==> config.mk <==
export PLATFORM = asap7
export DESIGN_NAME = regfile_port_sequencer
export DESIGN_NICKNAME = d
export VERILOG_FILES = /design/src/rtl/regfile_port_sequencer.sv
export SDC_FILE = /design/constraint.sdc
export NUM_CORES = 1
export LEC_CHECK = 0
export ABC_CLOCK_PERIOD_IN_PS = 550
export BUFFER_PORTS_ARGS = -buffer_cell BUFx2_ASAP7_75t_R
export CAP_MARGIN = 20
export CORE_ASPECT_RATIO = 0.9
export CORE_MARGIN = 1
export CORE_UTILIZATION = 30
export CORNER = TC
export CTS_BUF_LIST = BUFx8_ASAP7_75t_R
export CTS_CLUSTER_DIAMETER = 20
export DETAILED_ROUTE_END_ITERATION = 8
export PLACE_DENSITY = 0.53
export SETUP_SLACK_MARGIN = 40.0
export SYNTH_ARGS = -nofsm -noshare
export SYNTH_HDL_FRONTEND = slang
export SYNTH_SLANG_ARGS = --single-unit
==> constraint.sdc <==
# times in ps, capacitances in fF
create_clock -name clk -period 550 [get_ports clk]
set_input_delay 55 -clock clk [delete_from_list [all_inputs] [get_ports clk]]
set_output_delay 55 -clock clk [all_outputs]
set_load 0.5 [all_outputs]
==> src/rtl/regfile_port_sequencer.sv <==
// Request/response sequencer that drives a single-mode register-file port:
// reads hold addresses for a settle window, writes get setup/pulse/hold phases.
module regfile_port_sequencer #(
  parameter int unsigned DATA_W    = 32,
  parameter int unsigned ADDR_W    = 5,
  parameter int unsigned RD_SETTLE = 2,
  parameter int unsigned WR_PULSE  = 1
) (
  input  logic              clk,
  input  logic              rst_n,
  input  logic              req_valid,
  output logic              req_ready,
  input  logic              req_op,
  input  logic [ADDR_W-1:0] req_raddr1,
  input  logic [ADDR_W-1:0] req_raddr2,
  input  logic [ADDR_W-1:0] req_waddr,
  input  logic [DATA_W-1:0] req_wdata,
  output logic              rsp_valid,
  input  logic              rsp_ready,
  output logic              rsp_op,
  output logic [DATA_W-1:0] rsp_rdata1,
  output logic [DATA_W-1:0] rsp_rdata2,
  output logic              rf_mode,
  output logic [ADDR_W-1:0] rf_waddr,
  output logic [DATA_W-1:0] rf_wdata,
  output logic [ADDR_W-1:0] rf_raddr1,
  output logic [ADDR_W-1:0] rf_raddr2,
  input  logic [DATA_W-1:0] rf_rdata1,
  input  logic [DATA_W-1:0] rf_rdata2
);

  localparam logic [2:0] S_IDLE     = 3'd0;
  localparam logic [2:0] S_RD_WAIT  = 3'd1;
  localparam logic [2:0] S_WR_SETUP = 3'd2;
  localparam logic [2:0] S_WR_PULSE = 3'd3;
  localparam logic [2:0] S_WR_HOLD  = 3'd4;
  localparam logic [2:0] S_RSP      = 3'd5;

  localparam int unsigned PH_W = 4;
  localparam logic [PH_W-1:0] RD_LAST = PH_W'(RD_SETTLE - 1);
  localparam logic [PH_W-1:0] WR_LAST = PH_W'(WR_PULSE - 1);

  logic [2:0]        state_q, state_d;
  logic [PH_W-1:0]   phase_q, phase_d;
  logic              req_ready_q, req_ready_d;
  logic              rsp_valid_q, rsp_valid_d;
  logic              rsp_op_q, rsp_op_d;
  logic [DATA_W-1:0] rsp_rdata1_q, rsp_rdata1_d;
  logic [DATA_W-1:0] rsp_rdata2_q, rsp_rdata2_d;
  logic              rf_mode_q, rf_mode_d;
  logic [ADDR_W-1:0] rf_waddr_q, rf_waddr_d;
  logic [DATA_W-1:0] rf_wdata_q, rf_wdata_d;
  logic [ADDR_W-1:0] rf_raddr1_q, rf_raddr1_d;
  logic [ADDR_W-1:0] rf_raddr2_q, rf_raddr2_d;

  // Next-state and next-output logic; phase counts down to zero and reloads on entry.
  always_comb begin
    state_d      = state_q;
    phase_d      = phase_q;
    rsp_op_d     = rsp_op_q;
    rsp_rdata1_d = rsp_rdata1_q;
    rsp_rdata2_d = rsp_rdata2_q;
    rf_waddr_d   = rf_waddr_q;
    rf_wdata_d   = rf_wdata_q;
    rf_raddr1_d  = rf_raddr1_q;
    rf_raddr2_d  = rf_raddr2_q;

    case (state_q)
      S_IDLE: begin
        if (req_valid && req_ready_q) begin
          rsp_op_d = req_op;
          if (req_op) begin
            state_d      = S_WR_SETUP;
            phase_d      = '0;
            rf_waddr_d   = req_waddr;
            rf_wdata_d   = req_wdata;
            rsp_rdata1_d = '0;
            rsp_rdata2_d = '0;
          end else begin
            state_d     = S_RD_WAIT;
            phase_d     = RD_LAST;
            rf_raddr1_d = req_raddr1;
            rf_raddr2_d = req_raddr2;
          end
        end
      end
      S_RD_WAIT: begin
        if (phase_q == '0) begin
          state_d      = S_RSP;
          phase_d      = '0;
          rsp_rdata1_d = rf_rdata1;
          rsp_rdata2_d = rf_rdata2;
        end else begin
          phase_d = phase_q - PH_W'(1);
        end
      end
      S_WR_SETUP: begin
        state_d = S_WR_PULSE;
        phase_d = WR_LAST;
      end
      S_WR_PULSE: begin
        if (phase_q == '0) begin
          state_d = S_WR_HOLD;
          phase_d = '0;
        end else begin
          phase_d = phase_q - PH_W'(1);
        end
      end
      S_WR_HOLD: begin
        state_d = S_RSP;
        phase_d = '0;
      end
      S_RSP: begin
        if (rsp_ready) begin
          state_d = S_IDLE;
          phase_d = '0;
        end
      end
      default: begin
        state_d = S_IDLE;
        phase_d = '0;
      end
    endcase

    // Status outputs are registered copies of the state being entered.
    req_ready_d = (state_d == S_IDLE);
    rsp_valid_d = (state_d == S_RSP);
    rf_mode_d   = (state_d == S_WR_PULSE);
  end

  always_ff @(posedge clk) begin
    if (!rst_n) begin
      state_q      <= S_IDLE;
      phase_q      <= '0;
      req_ready_q  <= 1'b0;
      rsp_valid_q  <= 1'b0;
      rsp_op_q     <= 1'b0;
      rsp_rdata1_q <= '0;
      rsp_rdata2_q <= '0;
      rf_mode_q    <= 1'b0;
      rf_waddr_q   <= '0;
      rf_wdata_q   <= '0;
      rf_raddr1_q  <= '0;
      rf_raddr2_q  <= '0;
    end else begin
      state_q      <= state_d;
      phase_q      <= phase_d;
      req_ready_q  <= req_ready_d;
      rsp_valid_q  <= rsp_valid_d;
      rsp_op_q     <= rsp_op_d;
      rsp_rdata1_q <= rsp_rdata1_d;
      rsp_rdata2_q <= rsp_rdata2_d;
      rf_mode_q    <= rf_mode_d;
      rf_waddr_q   <= rf_waddr_d;
      rf_wdata_q   <= rf_wdata_d;
      rf_raddr1_q  <= rf_raddr1_d;
      rf_raddr2_q  <= rf_raddr2_d;
    end
  end

  assign req_ready  = req_ready_q;
  assign rsp_valid  = rsp_valid_q;
  assign rsp_op     = rsp_op_q;
  assign rsp_rdata1 = rsp_rdata1_q;
  assign rsp_rdata2 = rsp_rdata2_q;
  assign rf_mode    = rf_mode_q;
  assign rf_waddr   = rf_waddr_q;
  assign rf_wdata   = rf_wdata_q;
  assign rf_raddr1  = rf_raddr1_q;
  assign rf_raddr2  = rf_raddr2_q;

endmodule

==> flow_summary.html, run 1 <==
<table>
<tr><th>Metric</th><th>Value</th></tr>
<tr><th colspan="2">Run status</th></tr>
<tr><td>Status</td><td>finished, final reports clean</td></tr>
<tr><th colspan="2">Yosys</th></tr>
<tr><td>Post-Synthesis Net Count</td><td>a little over 600</td></tr>
<tr><td>Average cell area after synthesis</td><td>between 0.1 and 0.15 µm²</td></tr>
<tr><td>Proportion of register bits with asynchronous set or reset after synthesis</td><td>0</td></tr>
<tr><td>Share of synthesized area occupied by flip-flops and latches</td><td>0.525</td></tr>
<tr><td>Synthesized flop and latch total</td><td>between 100 and 150</td></tr>
<tr><td>Synthesized instance count</td><td>a little under 500</td></tr>
<tr><td>Cell Area, Synth</td><td>~68 µm²</td></tr>
<tr><td>Count of yosys warnings during synthesis</td><td>1</td></tr>
<tr><td>Most frequent cells after synthesis</td><td>125 x INVx1_ASAP7_75t_R, 122 x DFFHQNx1_ASAP7_75t_R, 60 x AO32x2_ASAP7_75t_R</td></tr>
<tr><td>Predominant post-synthesis flop cell</td><td>DFFHQNx1_ASAP7_75t_R</td></tr>
<tr><td>Post-synthesis cell type with the largest combined area</td><td>DFFHQNx1_ASAP7_75t_R</td></tr>
<tr><td>Distinct cell type count after synthesis</td><td>26</td></tr>
<tr><td>Cell types occupying the most area after synthesis</td><td>DFFHQNx1_ASAP7_75t_R 52%, AO32x2_ASAP7_75t_R 12%, OA211x2_ASAP7_75t_R 9.5%</td></tr>
<tr><td>Dominant cell by count in the synthesized netlist</td><td>INVx1_ASAP7_75t_R</td></tr>
<tr><td>Portion of synthesized cell area occupied by the leading cell type</td><td>0.525</td></tr>
<tr><th colspan="2">Floorplan</th></tr>
<tr><td>Die span in y</td><td>between 15 and 20 µm</td></tr>
<tr><td>Die W</td><td>approximately 18 µm</td></tr>
<tr><td>Effective utilization at floorplan</td><td>0.306</td></tr>
<tr><td>Placeable core region</td><td>~220 µm²</td></tr>
<tr><td>Die area</td><td>~290 µm²</td></tr>
<tr><td>Number of placement rows</td><td>52</td></tr>
<tr><td>Number of ports placed on the die boundary</td><td>231</td></tr>
<tr><th colspan="2">Finish</th></tr>
<tr><td>Ant diodes</td><td>0</td></tr>
<tr><td>Fin nets</td><td>between 800 and 900</td></tr>
<tr><td>Post-route insts no fill</td><td>825</td></tr>
<tr><td>Share of post-route cells with drive strength above 1</td><td>0.621</td></tr>
<tr><td>Filler instances</td><td>1093</td></tr>
<tr><td>Area overhead of the layout relative to synthesis</td><td>31.6%</td></tr>
<tr><th colspan="2">Route</th></tr>
<tr><td>Number of nets with antenna violations after routing</td><td>0</td></tr>
<tr><td>Detailed-route via count</td><td>approximately 5300</td></tr>
<tr><td>Detailed-routing iteration count for the pre-antenna-repair pass</td><td>3</td></tr>
<tr><td>Wire length the detailed router placed on M2</td><td>roughly 640 µm</td></tr>
<tr><td>Routed wire length per instance</td><td>approximately 2.0 µm</td></tr>
<tr><td>M4 layer wire length in the routed design</td><td>between 150 and 200 µm</td></tr>
<tr><td>Routed Wire Length</td><td>~1700 µm</td></tr>
<tr><td>Residual DRC</td><td>0</td></tr>
<tr><td>First-iteration detailed-routing DRC count</td><td>roughly 110</td></tr>
<tr><td>M3 Wirelength</td><td>729 µm</td></tr>
<tr><td>Via density</td><td>approximately 6.4</td></tr>
<tr><th colspan="2">Timing</th></tr>
<tr><td>Minimum hold slack</td><td>approximately 16 ps</td></tr>
<tr><td>Final-layout setup total negative slack</td><td>0 ps</td></tr>
<tr><td>Slew @ Worst Pin</td><td>about 260 ps</td></tr>
<tr><td>Fmax achieved</td><td>2800 MHz</td></tr>
<tr><td>RSZ-0062 raised after global routing</td><td>no</td></tr>
<tr><td>Clock skew</td><td>roughly 3.7 ps</td></tr>
<tr><td>Crit path time final</td><td>roughly 360 ps</td></tr>
<tr><td>Final hold violation count</td><td>0</td></tr>
<tr><td>Rel. slew slack</td><td>0.195</td></tr>
<tr><td>Final Max Tran Viols</td><td>0</td></tr>
<tr><td>Setup Viol. Count Final</td><td>0</td></tr>
<tr><td>Period utilization</td><td>0.649</td></tr>
<tr><th colspan="2">Critical path</th></tr>
<tr><td>Critical Path Start</td><td>state_q[1]</td></tr>
<tr><td>Worst r2r path cells</td><td>3</td></tr>
<tr><td>Worst EP arrival</td><td>between 400 and 500 ps</td></tr>
<tr><td>CP Capture Point</td><td>rf_wdata[22]</td></tr>
<tr><td>Reg-to-reg setup timing slack</td><td>just under 200 ps</td></tr>
<tr><td>Maximum fanout along the worst path</td><td>39</td></tr>
<tr><td>Kind of end point of the critical path</td><td>flop</td></tr>
<tr><td>Element type at the critical path start</td><td>flop</td></tr>
<tr><td>Endpoint required time on the critical path</td><td>roughly 600 ps</td></tr>
<tr><td>WS Path Type</td><td>flop to flop</td></tr>
<tr><td>RR Startpoint</td><td>state_q[1]</td></tr>
<tr><td>Capturing point of the worst reg2reg path</td><td>rf_wdata[22]</td></tr>
<tr><th colspan="2">Placed design</th></tr>
<tr><td>GPL Wtd Cong</td><td>0.543</td></tr>
<tr><td>Port Buffers</td><td>230</td></tr>
<tr><td>Detailed-placement wirelength estimate</td><td>~1200 µm</td></tr>
<tr><td>Number of cells after detailed placement</td><td>792</td></tr>
<tr><th colspan="2">Power</th></tr>
<tr><td>Worst vdd ir</td><td>~2600 µV</td></tr>
<tr><td>Static power due to leakage</td><td>between 80 and 90 nW</td></tr>
<tr><td>Areal power density over the cells</td><td>around 9500 nW/µm²</td></tr>
<tr><th colspan="2">CTS</th></tr>
<tr><td>Number of CTS-inserted buffers</td><td>17</td></tr>
<tr><td># resized after CTS</td><td>0</td></tr>
<tr><td>Number of buffers added for setup after CTS</td><td>0</td></tr>
<tr><td>Clock tree buffer depth</td><td>2</td></tr>
<tr><td>Total number of H-tree levels</td><td>4</td></tr>
<tr><td>Sink Count</td><td>approximately 120</td></tr>
<tr><td>Clock-pin slew on the worst setup and hold paths</td><td>about 16 ps</td></tr>
<tr><td>CTS Hold Buffers Added</td><td>0</td></tr>
<tr><td>Clk root buf</td><td>BUFx8_ASAP7_75t_R</td></tr>
<tr><td>TritonCTS clock tree</td><td>built</td></tr>
<tr><td>Clock insertion delay at the later pin of the skew report</td><td>slightly above 60 ps</td></tr>
<tr><th colspan="2">GRT</th></tr>
<tr><td>Global route overflow</td><td>0</td></tr>
<tr><td>Global-route wire length before repair</td><td>2550 µm</td></tr>
<tr><td>Via count of the first global-routing pass</td><td>between 5000 and 6000</td></tr>
<tr><td>Pin count of the biggest net entering global routing</td><td>120</td></tr>
<tr><td>Total GRT Usage</td><td>0.0682</td></tr>
<tr><th colspan="2">Hold path</th></tr>
<tr><td>Type of the worst min-delay path</td><td>primary input to flop</td></tr>
<tr><th colspan="2">Run</th></tr>
<tr><td>Max capacitance violation total</td><td>0</td></tr>
</table>
cells by family after synthesis:
family | synth area share
flip-flops | 0.525
AO/OA/AOI/OAI | 0.246
AND/OR/NAND/NOR | 0.0972
buffers and inverters | 0.132
sequential cells by signal (all words and copies together), names as in the netlist:
signal,flops
state_q,3
phase_q,4
rf_wdata,32
rsp_rdata1,32
rf_waddr,5
rsp_rdata2,32
rf_mode,1
rsp_valid,1
rf_raddr1,5
req_ready,1
rsp_op,1
rf_raddr2,5
cell type report:
type,count,area [µm²],area share
multi-input combinational,207,23.3,0.261
inverter,126,5.53,0.0619
tap,104,3.03,0.0340
clock inverter,14,1.20,0.0134
sequential,122,35.6,0.399
timing repair buffer,234,17.5,0.196
clock buffer,18,3.15,0.0353
worst max-delay path: stages (launching register included):
cell	delay, ps
DFFHQNx1_ASAP7_75t_R	92
AND3x1_ASAP7_75t_R	44
AND4x1_ASAP7_75t_R	133
OA211x2_ASAP7_75t_R	59
worst min-delay path by stage:
stage	start	cells after the start	to
after floorplan	rsp_rdata2[23]	2	rsp_rdata2[23]
after global placement	rsp_rdata2[25]	2	rsp_rdata2[25]
after detailed placement	rsp_rdata2[25]	2	rsp_rdata2[25]
after CTS	rf_rdata2[25]	2	rsp_rdata2[25]
after global routing	rf_rdata2[25]	2	rsp_rdata2[25]
final	rf_rdata2[25]	2	rsp_rdata2[25]
report_power, final:
group | internal, mW | leakage, nW | total, mW | switching, mW
sequential | 0.355 | 26.9 | 0.375 | 0.0205
combinational | 0.125 | 56.6 | 0.236 | 0.111
clock | 0.122 | 5.68 | 0.234 | 0.112
total | 0.602 | 89.2 | 0.845 | 0.243
per-layer routing:
| metal | part of all wire | up-vias | track usage |
|---|---|---|---|
| M7 | 0 | - | 0 |
| M3 | 0.44 | 343 | 0.124 |
| M2 | 0.38 | 2674 | 0.144 |
| M1 | - | 2107 | - |
| M4 | 0.098 | 152 | 0.0332 |
| M6 | 0 | 0 | 0 |
| M5 | 0.083 | 0 | 0.0364 |
per-stage QoR:
| step | setup slack, ps | total power, mW | util | area, µm² |
|---|---|---|---|---|
| 6_report | 193 | 0.845 | 0.403 | 89.2 |
| 5_1_grt | 179 | 0.875 | 0.403 | 89.2 |
| 4_1_cts | 198 | 0.853 | 0.401 | 88.8 |
| 3_5_place_dp | 198 | 0.622 | 0.381 | 84.4 |
| 3_3_place_gp | 206 | 0.618 | 0.381 | 84.4 |
| 2_1_floorplan | 290 | 0.555 | - | 67.8 |
cells in the final DEF (no fill, tap or decap), drive strengths merged, types with 5 or more instances in the layout:
cell type    n
AND3         5
AO32        65
BUF        252
DFFHQN     122
INV        140
OA21        10
OA211       55
OR2         47
OR4          5
Power figures use the tool's default switching activity.
==> run 2, diff against run 1 <==
ABC_CLOCK_PERIOD_IN_PS = 320   (was 550)
PLACE_DENSITY = 0.55   (was 0.53)
clock period = 320 ps   (was 550 ps; I/O delays follow)
==> run 2 against run 1 <==
  * Worst setup slack got worse by 150 ps
  * Clock skew grew 0.62 ps
  * Clock power is 69% higher
  * Cell count is 9.6% higher
  * Largest cell class unchanged
  * Final area rose by 6.4%
  * Critical path depth rose by 2
  * Die area stayed put
==> flow_summary.html, run 2 (synthesized netlist as in run 1, its figures left out) <==
<table>
<tr><th>Metric</th><th>Value</th></tr>
<tr><th colspan="2">Power</th></tr>
<tr><td>Worst vdd ir</td><td>4790 µV</td></tr>
<tr><td>Static power due to leakage</td><td>between 90 and 100 nW</td></tr>
<tr><td>Areal power density over the cells</td><td>15600 nW/µm²</td></tr>
<tr><th colspan="2">GRT</th></tr>
<tr><td>M3 usage in global routing</td><td>0.134</td></tr>
<tr><td>Global-route M4 utilization</td><td>0.0314</td></tr>
<tr><td>Pin count of the biggest net entering global routing</td><td>120</td></tr>
<tr><td>Global-route wire length before repair</td><td>2590 µm</td></tr>
<tr><td>Total GRT Usage</td><td>0.0688</td></tr>
<tr><td>Global Route M2 Usage</td><td>0.138</td></tr>
<tr><td>Most used routing layer in global routing</td><td>M2</td></tr>
<tr><td>Via count of the first global-routing pass</td><td>5493</td></tr>
<tr><td>Global route overflow</td><td>0</td></tr>
<tr><th colspan="2">Finish</th></tr>
<tr><td>Area overhead of the layout relative to synthesis</td><td>40.1%</td></tr>
<tr><td>Most common cell after layout, fill and taps aside</td><td>BUFx2_ASAP7_75t_R</td></tr>
<tr><td>Fin nets</td><td>approximately 900</td></tr>
<tr><td>Filler instances</td><td>roughly 1100</td></tr>
<tr><td>Ant diodes</td><td>0</td></tr>
<tr><td>Cell area after layout</td><td>roughly 95 µm²</td></tr>
<tr><td>Post-route insts no fill</td><td>roughly 900</td></tr>
<tr><td>Share of post-route cells with drive strength above 1</td><td>0.661</td></tr>
<tr><td>Commonest cells after routing, fill and taps aside</td><td>295 x BUFx2_ASAP7_75t_R, 125 x INVx1_ASAP7_75t_R, 120 x DFFHQNx1_ASAP7_75t_R</td></tr>
<tr><th colspan="2">Timing</th></tr>
<tr><td>Setup Viol. Count Final</td><td>0</td></tr>
<tr><td>Period utilization</td><td>0.865</td></tr>
<tr><td>Slew @ Worst Pin</td><td>between 150 and 200 ps</td></tr>
<tr><td>Fmax achieved</td><td>3610 MHz</td></tr>
<tr><td>Final Max Tran Viols</td><td>0</td></tr>
<tr><td>Crit path time final</td><td>between 200 and 300 ps</td></tr>
<tr><td>Clock skew</td><td>4.35 ps</td></tr>
<tr><td>Final-layout setup total negative slack</td><td>0 ps</td></tr>
<tr><td>Rel. slew slack</td><td>0.503</td></tr>
<tr><td>Final hold violation count</td><td>0</td></tr>
<tr><td>Minimum hold slack</td><td>roughly 11 ps</td></tr>
<tr><td>RSZ-0062 raised after global routing</td><td>yes</td></tr>
<tr><th colspan="2">Floorplan</th></tr>
<tr><td>Die span in y</td><td>16.3 µm</td></tr>
<tr><td>Die area</td><td>a little under 300 µm²</td></tr>
<tr><td>Number of ports placed on the die boundary</td><td>around 230</td></tr>
<tr><td>Die W</td><td>17.8 µm</td></tr>
<tr><td>Number of placement rows</td><td>52</td></tr>
<tr><td>Placeable core region</td><td>between 200 and 250 µm²</td></tr>
<tr><td>Effective utilization at floorplan</td><td>0.306</td></tr>
<tr><th colspan="2">Route</th></tr>
<tr><td>Routed Wire Length</td><td>roughly 1700 µm</td></tr>
<tr><td>Residual DRC</td><td>0</td></tr>
<tr><td>Detailed-routing iteration count for the pre-antenna-repair pass</td><td>4</td></tr>
<tr><td>Routed wire length per instance</td><td>around 1.8 µm</td></tr>
<tr><td>Number of nets with antenna violations after routing</td><td>0</td></tr>
<tr><td>Detailed-route via count</td><td>about 5600</td></tr>
<tr><td>First-iteration detailed-routing DRC count</td><td>roughly 160</td></tr>
<tr><td>Via density</td><td>6.24</td></tr>
<tr><th colspan="2">Placed design</th></tr>
<tr><td>Port Buffers</td><td>230</td></tr>
<tr><td>Placed Area</td><td>about 85 µm²</td></tr>
<tr><td>Number of cells after detailed placement</td><td>about 800</td></tr>
<tr><td>Detailed-placement wirelength estimate</td><td>1170 µm</td></tr>
<tr><td>GPL Wtd Cong</td><td>between 0.5 and 0.6</td></tr>
<tr><th colspan="2">CTS</th></tr>
<tr><td>Clock insertion delay at the later pin of the skew report</td><td>between 60 and 70 ps</td></tr>
<tr><td>Number of CTS-inserted buffers</td><td>17</td></tr>
<tr><td>Clock-pin slew on the worst setup and hold paths</td><td>about 16 ps</td></tr>
<tr><td>Total number of H-tree levels</td><td>4</td></tr>
<tr><td>Clk root buf</td><td>BUFx8_ASAP7_75t_R</td></tr>
<tr><td>Sink Count</td><td>122</td></tr>
<tr><td>Clock tree buffer depth</td><td>2</td></tr>
<tr><td>TritonCTS clock tree</td><td>built</td></tr>
<tr><th colspan="2">Hold path</th></tr>
<tr><td>Type of the worst min-delay path</td><td>primary input to flop</td></tr>
<tr><th colspan="2">Run status</th></tr>
<tr><td>Status</td><td>finished, final reports clean</td></tr>
<tr><th colspan="2">Critical path</th></tr>
<tr><td>Worst EP arrival</td><td>between 300 and 400 ps</td></tr>
<tr><td>Element type at the critical path start</td><td>flop</td></tr>
<tr><td>WS Path Type</td><td>flop to flop</td></tr>
<tr><td>Maximum fanout along the worst path</td><td>64</td></tr>
<tr><td>Reg-to-reg setup timing slack</td><td>approximately 43 ps</td></tr>
<tr><td>Endpoint required time on the critical path</td><td>around 370 ps</td></tr>
<tr><td>Kind of end point of the critical path</td><td>flop</td></tr>
<tr><th colspan="2">Run</th></tr>
<tr><td>Max capacitance violation total</td><td>0</td></tr>
</table>
## run 2: routing by layer
layer	vias up	share of wire	wire, µm
M1	2265	-	-
M7	-	0	0
M6	0	0	0
M3	377	0.47	773
M2	2851	0.36	595
M4	150	0.089	148
M5	0	0.084	140
## run 2: area by class of cell
type | count | area, µm² | area share
Clock buffer | 17 | 2.97 | 0.0313
Clock inverter | 15 | 1.24 | 0.0131
Inverter | 126 | 5.53 | 0.0582
Multi-Input combinational cell | 207 | 23.3 | 0.245
Sequential cell | 122 | 35.6 | 0.375
Tap cell | 104 | 3.03 | 0.0319
Timing Repair Buffer | 313 | 23.3 | 0.246
## run 2: final timing paths
check	startpoint	endpoint	cells after the start
hold / removal	rf_rdata2[25]	rsp_rdata2[25]	3
hold reg to reg	rsp_rdata2[24]	rsp_rdata2[24]	2
setup / recovery	state_q[0]	rsp_rdata1[14]	5
setup reg to reg	state_q[0]	rsp_rdata1[14]	5
## run 2: worst max-delay path, stage by stage, from the launching register on
cell and delay, ps:
DFFHQNx2_ASAP7_75t_R 71, AND2x2_ASAP7_75t_R 29, AO32x1_ASAP7_75t_R 32, AOI21x1_ASAP7_75t_R 15, BUFx6f_ASAP7_75t_R 29, AO32x2_ASAP7_75t_R 53
## run 2: power by group
group          switching, mW  internal (mW)  leakage, nW
combinational          0.202          0.241         63.5
clock                  0.195          0.200         5.47
sequential            0.0296          0.610         27.0
total                  0.427           1.05         96.0
## run 2: per-stage QoR
step | setup slack, ps | total power [mW] | utilization
after detailed placement | 31.3 | 1.07 | 0.384
after global placement | 33.5 | 1.07 | 0.384
after global routing | 39.6 | 1.53 | 0.429
after floorplan | 59.6 | 0.953 | -
final | 43.3 | 1.48 | 0.429
after CTS | 47.7 | 1.49 | 0.427
## run 2: repair_timing
| action | 4_1_cts | 5_1_grt |
|---|---|---|
| gates resized for setup | 2 | 0 |
| hold buffers | 65 | 0 |
| setup buffers | 6 | 4 |
| setup endpoints to repair | 76 | 37 |
| pin swaps | 0 | 9 |
| endpoints found under the hold margin | 65 | 0 |
==> run 3, diff against run 2 <==
CORE_UTILIZATION = 45   (was 30)
CTS_CLUSTER_SIZE = 24   (was default)
MAX_ROUTING_LAYER = M5   (was default)
PLACE_DENSITY = 0.77   (was 0.55)
==> run 3 against run 2 <==
  * Clock power is 3% higher
  * Global-route usage is 6.0 points higher
  * Largest cell class unchanged
  * Sequential power hardly changed
  * Combinational power hardly changed
  * Register-to-register slack hardly changed
  * Final area is 0.74% lower
  * Routed wire length is 1.1% lower
  * Sequential share of layout area is 0.28 points higher
==> flow_summary.html, run 3 (synthesized netlist as in run 1, its figures left out) <==
<table>
<tr><th>Metric</th><th>Value</th></tr>
<tr><th colspan="2">Critical path</th></tr>
<tr><td>RR Startpoint</td><td>phase_q[1]</td></tr>
<tr><td>Kind of end point of the critical path</td><td>flop</td></tr>
<tr><td>Critical Path Start</td><td>phase_q[1]</td></tr>
<tr><td>Worst EP arrival</td><td>322 ps</td></tr>
<tr><td>CP Capture Point</td><td>rsp_rdata1[12]</td></tr>
<tr><td>WS Path Type</td><td>flop to flop</td></tr>
<tr><td>Worst r2r path cells</td><td>5</td></tr>
<tr><td>Reg-to-reg setup timing slack</td><td>approximately 44 ps</td></tr>
<tr><td>Endpoint required time on the critical path</td><td>about 370 ps</td></tr>
<tr><td>Capturing point of the worst reg2reg path</td><td>rsp_rdata1[12]</td></tr>
<tr><td>Element type at the critical path start</td><td>flop</td></tr>
<tr><td>Maximum fanout along the worst path</td><td>between 60 and 70</td></tr>
<tr><th colspan="2">Finish</th></tr>
<tr><td>Share of post-route cells with drive strength above 1</td><td>0.656</td></tr>
<tr><td>Most common cell after layout, fill and taps aside</td><td>BUFx2_ASAP7_75t_R</td></tr>
<tr><td>Commonest cells after routing, fill and taps aside</td><td>295 x BUFx2_ASAP7_75t_R, 128 x INVx1_ASAP7_75t_R, 120 x DFFHQNx1_ASAP7_75t_R</td></tr>
<tr><td>Ant diodes</td><td>0</td></tr>
<tr><td>Area overhead of the layout relative to synthesis</td><td>39.1%</td></tr>
<tr><td>Area occupied by registers</td><td>between 30 and 40 µm²</td></tr>
<tr><td>Filler instances</td><td>~730</td></tr>
<tr><td>Multi-input gate area in the final layout</td><td>~23 µm²</td></tr>
<tr><td>Fin nets</td><td>roughly 900</td></tr>
<tr><th colspan="2">GRT</th></tr>
<tr><td>Via count of the first global-routing pass</td><td>between 5000 and 6000</td></tr>
<tr><td>Pin count of the biggest net entering global routing</td><td>120</td></tr>
<tr><td>Global-route wire length before repair</td><td>2600 µm</td></tr>
<tr><td>Global route overflow</td><td>0</td></tr>
<tr><td>Total GRT Usage</td><td>0.129</td></tr>
<tr><th colspan="2">Route</th></tr>
<tr><td>M3 Wirelength</td><td>slightly below 800 µm</td></tr>
<tr><td>Detailed-routing iteration count for the pre-antenna-repair pass</td><td>4</td></tr>
<tr><td>First-iteration detailed-routing DRC count</td><td>149</td></tr>
<tr><td>Routed Wire Length</td><td>roughly 1600 µm</td></tr>
<tr><td>Detailed-route via count</td><td>between 5000 and 6000</td></tr>
<tr><td>Wire length the detailed router placed on M2</td><td>about 550 µm</td></tr>
<tr><td>Routed wire length per instance</td><td>about 1.9 µm</td></tr>
<tr><td>M4 layer wire length in the routed design</td><td>about 150 µm</td></tr>
<tr><td>Via density</td><td>6.54</td></tr>
<tr><td>Residual DRC</td><td>0</td></tr>
<tr><td>Number of nets with antenna violations after routing</td><td>0</td></tr>
<tr><th colspan="2">Timing</th></tr>
<tr><td>Slew @ Worst Pin</td><td>roughly 170 ps</td></tr>
<tr><td>RSZ-0062 raised after global routing</td><td>no</td></tr>
<tr><td>Rel. slew slack</td><td>0.478</td></tr>
<tr><td>Final hold violation count</td><td>0</td></tr>
<tr><td>Final Max Tran Viols</td><td>0</td></tr>
<tr><td>Final-layout setup total negative slack</td><td>0 ps</td></tr>
<tr><td>Setup Viol. Count Final</td><td>0</td></tr>
<tr><td>Period utilization</td><td>0.861</td></tr>
<tr><td>Crit path time final</td><td>about 280 ps</td></tr>
<tr><td>Clock skew</td><td>approximately 3.4 ps</td></tr>
<tr><td>Fmax achieved</td><td>between 3000 and 4000 MHz</td></tr>
<tr><th colspan="2">Floorplan</th></tr>
<tr><td>Number of placement rows</td><td>42</td></tr>
<tr><td>Die span in y</td><td>13.6 µm</td></tr>
<tr><td>Die area</td><td>just over 200 µm²</td></tr>
<tr><td>Effective utilization at floorplan</td><td>0.463</td></tr>
<tr><td>Number of ports placed on the die boundary</td><td>~230</td></tr>
<tr><td>Die W</td><td>about 15 µm</td></tr>
<tr><td>Placeable core region</td><td>roughly 150 µm²</td></tr>
<tr><th colspan="2">CTS</th></tr>
<tr><td>Sink Count</td><td>122</td></tr>
<tr><td>Number of CTS-inserted buffers</td><td>17</td></tr>
<tr><td>Total number of H-tree levels</td><td>4</td></tr>
<tr><td>Clock tree buffer depth</td><td>2</td></tr>
<tr><td>Clk root buf</td><td>BUFx8_ASAP7_75t_R</td></tr>
<tr><td>Clock insertion delay at the later pin of the skew report</td><td>about 60 ps</td></tr>
<tr><td>Clock-pin slew on the worst setup and hold paths</td><td>14 ps</td></tr>
<tr><td>TritonCTS clock tree</td><td>built</td></tr>
<tr><th colspan="2">Hold path</th></tr>
<tr><td>Worst hold path startpoint</td><td>rst_n</td></tr>
<tr><td>Type of the worst min-delay path</td><td>primary input to flop</td></tr>
<tr><th colspan="2">Placed design</th></tr>
<tr><td>Detailed-placement wirelength estimate</td><td>between 1000 and 1500 µm</td></tr>
<tr><td>GPL Wtd Cong</td><td>approximately 0.60</td></tr>
<tr><td>Port Buffers</td><td>230</td></tr>
<tr><th colspan="2">Power</th></tr>
<tr><td>Worst vdd ir</td><td>roughly 5400 µV</td></tr>
<tr><td>Areal power density over the cells</td><td>15800 nW/µm²</td></tr>
<tr><td>Static power due to leakage</td><td>~96 nW</td></tr>
<tr><td>Total power of the final layout</td><td>between 1 and 1.5 mW</td></tr>
<tr><th colspan="2">Run</th></tr>
<tr><td>Max capacitance violation total</td><td>0</td></tr>
<tr><th colspan="2">Run status</th></tr>
<tr><td>Status</td><td>finished, final reports clean</td></tr>
</table>
[run 3: final cells by class]
| type | instances | share of cell area |
|---|---|---|
| Timing Repair Buffer | 309 | 0.244 |
| Clock inverter | 10 | 0.00634 |
| Inverter | 126 | 0.0586 |
| Tap cell | 84 | 0.0260 |
| Sequential cell | 122 | 0.378 |
| Clock buffer | 22 | 0.0408 |
| Multi-Input combinational cell | 207 | 0.247 |
[run 3: timing repair]
| item | in CTS | in global routing |
|---|---|---|
| setup endpoints to repair | 36 | 92 |
| setup buffers | 0 | 8 |
| endpoints found under the hold margin | 64 | 0 |
| hold buffers | 64 | 0 |
| pin swaps | 0 | 2 |
| gates resized for setup | 1 | 1 |
[run 3: worst min path at each step]
stage	endpoint	slack, ps	cells after the start
2_1_floorplan	phase_q[0]	42	2
3_3_place_gp	rsp_rdata2[23]	59	2
3_5_place_dp	rsp_rdata2[23]	60	2
4_1_cts	phase_q[0]	1	3
5_1_grt	phase_q[0]	2	3
6_report	phase_q[0]	6	3
[run 3: stage by stage]
step | hold slack, ps | std cells | setup WS [ps] | util | cell area (µm²)
after global placement | 59.1 | 776 | 42.0 | 0.577 | 84.4
after global routing | 1.78 | 880 | 40.1 | 0.644 | 94.3
after CTS | 1.43 | 872 | 43.4 | 0.639 | 93.6
final | 5.92 | 880 | 44.5 | 0.644 | 94.3
after detailed placement | 59.6 | 776 | 35.4 | 0.577 | 84.4
after floorplan | 41.5 | 493 | 59.6 | - | 67.8
[run 3: power by group]
part           leakage, nW  internal [mW]  switching [mW]  total (mW)
clock                 5.79          0.239           0.167       0.406
sequential            27.0          0.611          0.0306       0.642
combinational         62.8          0.237           0.204       0.441
total                 95.6           1.09           0.402        1.49
[run 3: metal layers]
layer | vias to the layer above | share of wire | track usage
M4 | 180 | 0.091 | 0.0347
M6 | 0 | 0 | -
M2 | 2878 | 0.33 | 0.195
M1 | 2257 | - | -
M7 | - | 0 | -
M3 | 437 | 0.47 | 0.194
M5 | 0 | 0.11 | 0.0650
[run 3: worst max-delay path: stages (launching register included)]
cell,delay [ps]
DFFHQNx1_ASAP7_75t_R,63
AND4x2_ASAP7_75t_R,50
BUFx3_ASAP7_75t_R,24
AND3x1_ASAP7_75t_R,28
BUFx6f_ASAP7_75t_R,35
AO32x2_ASAP7_75t_R,39
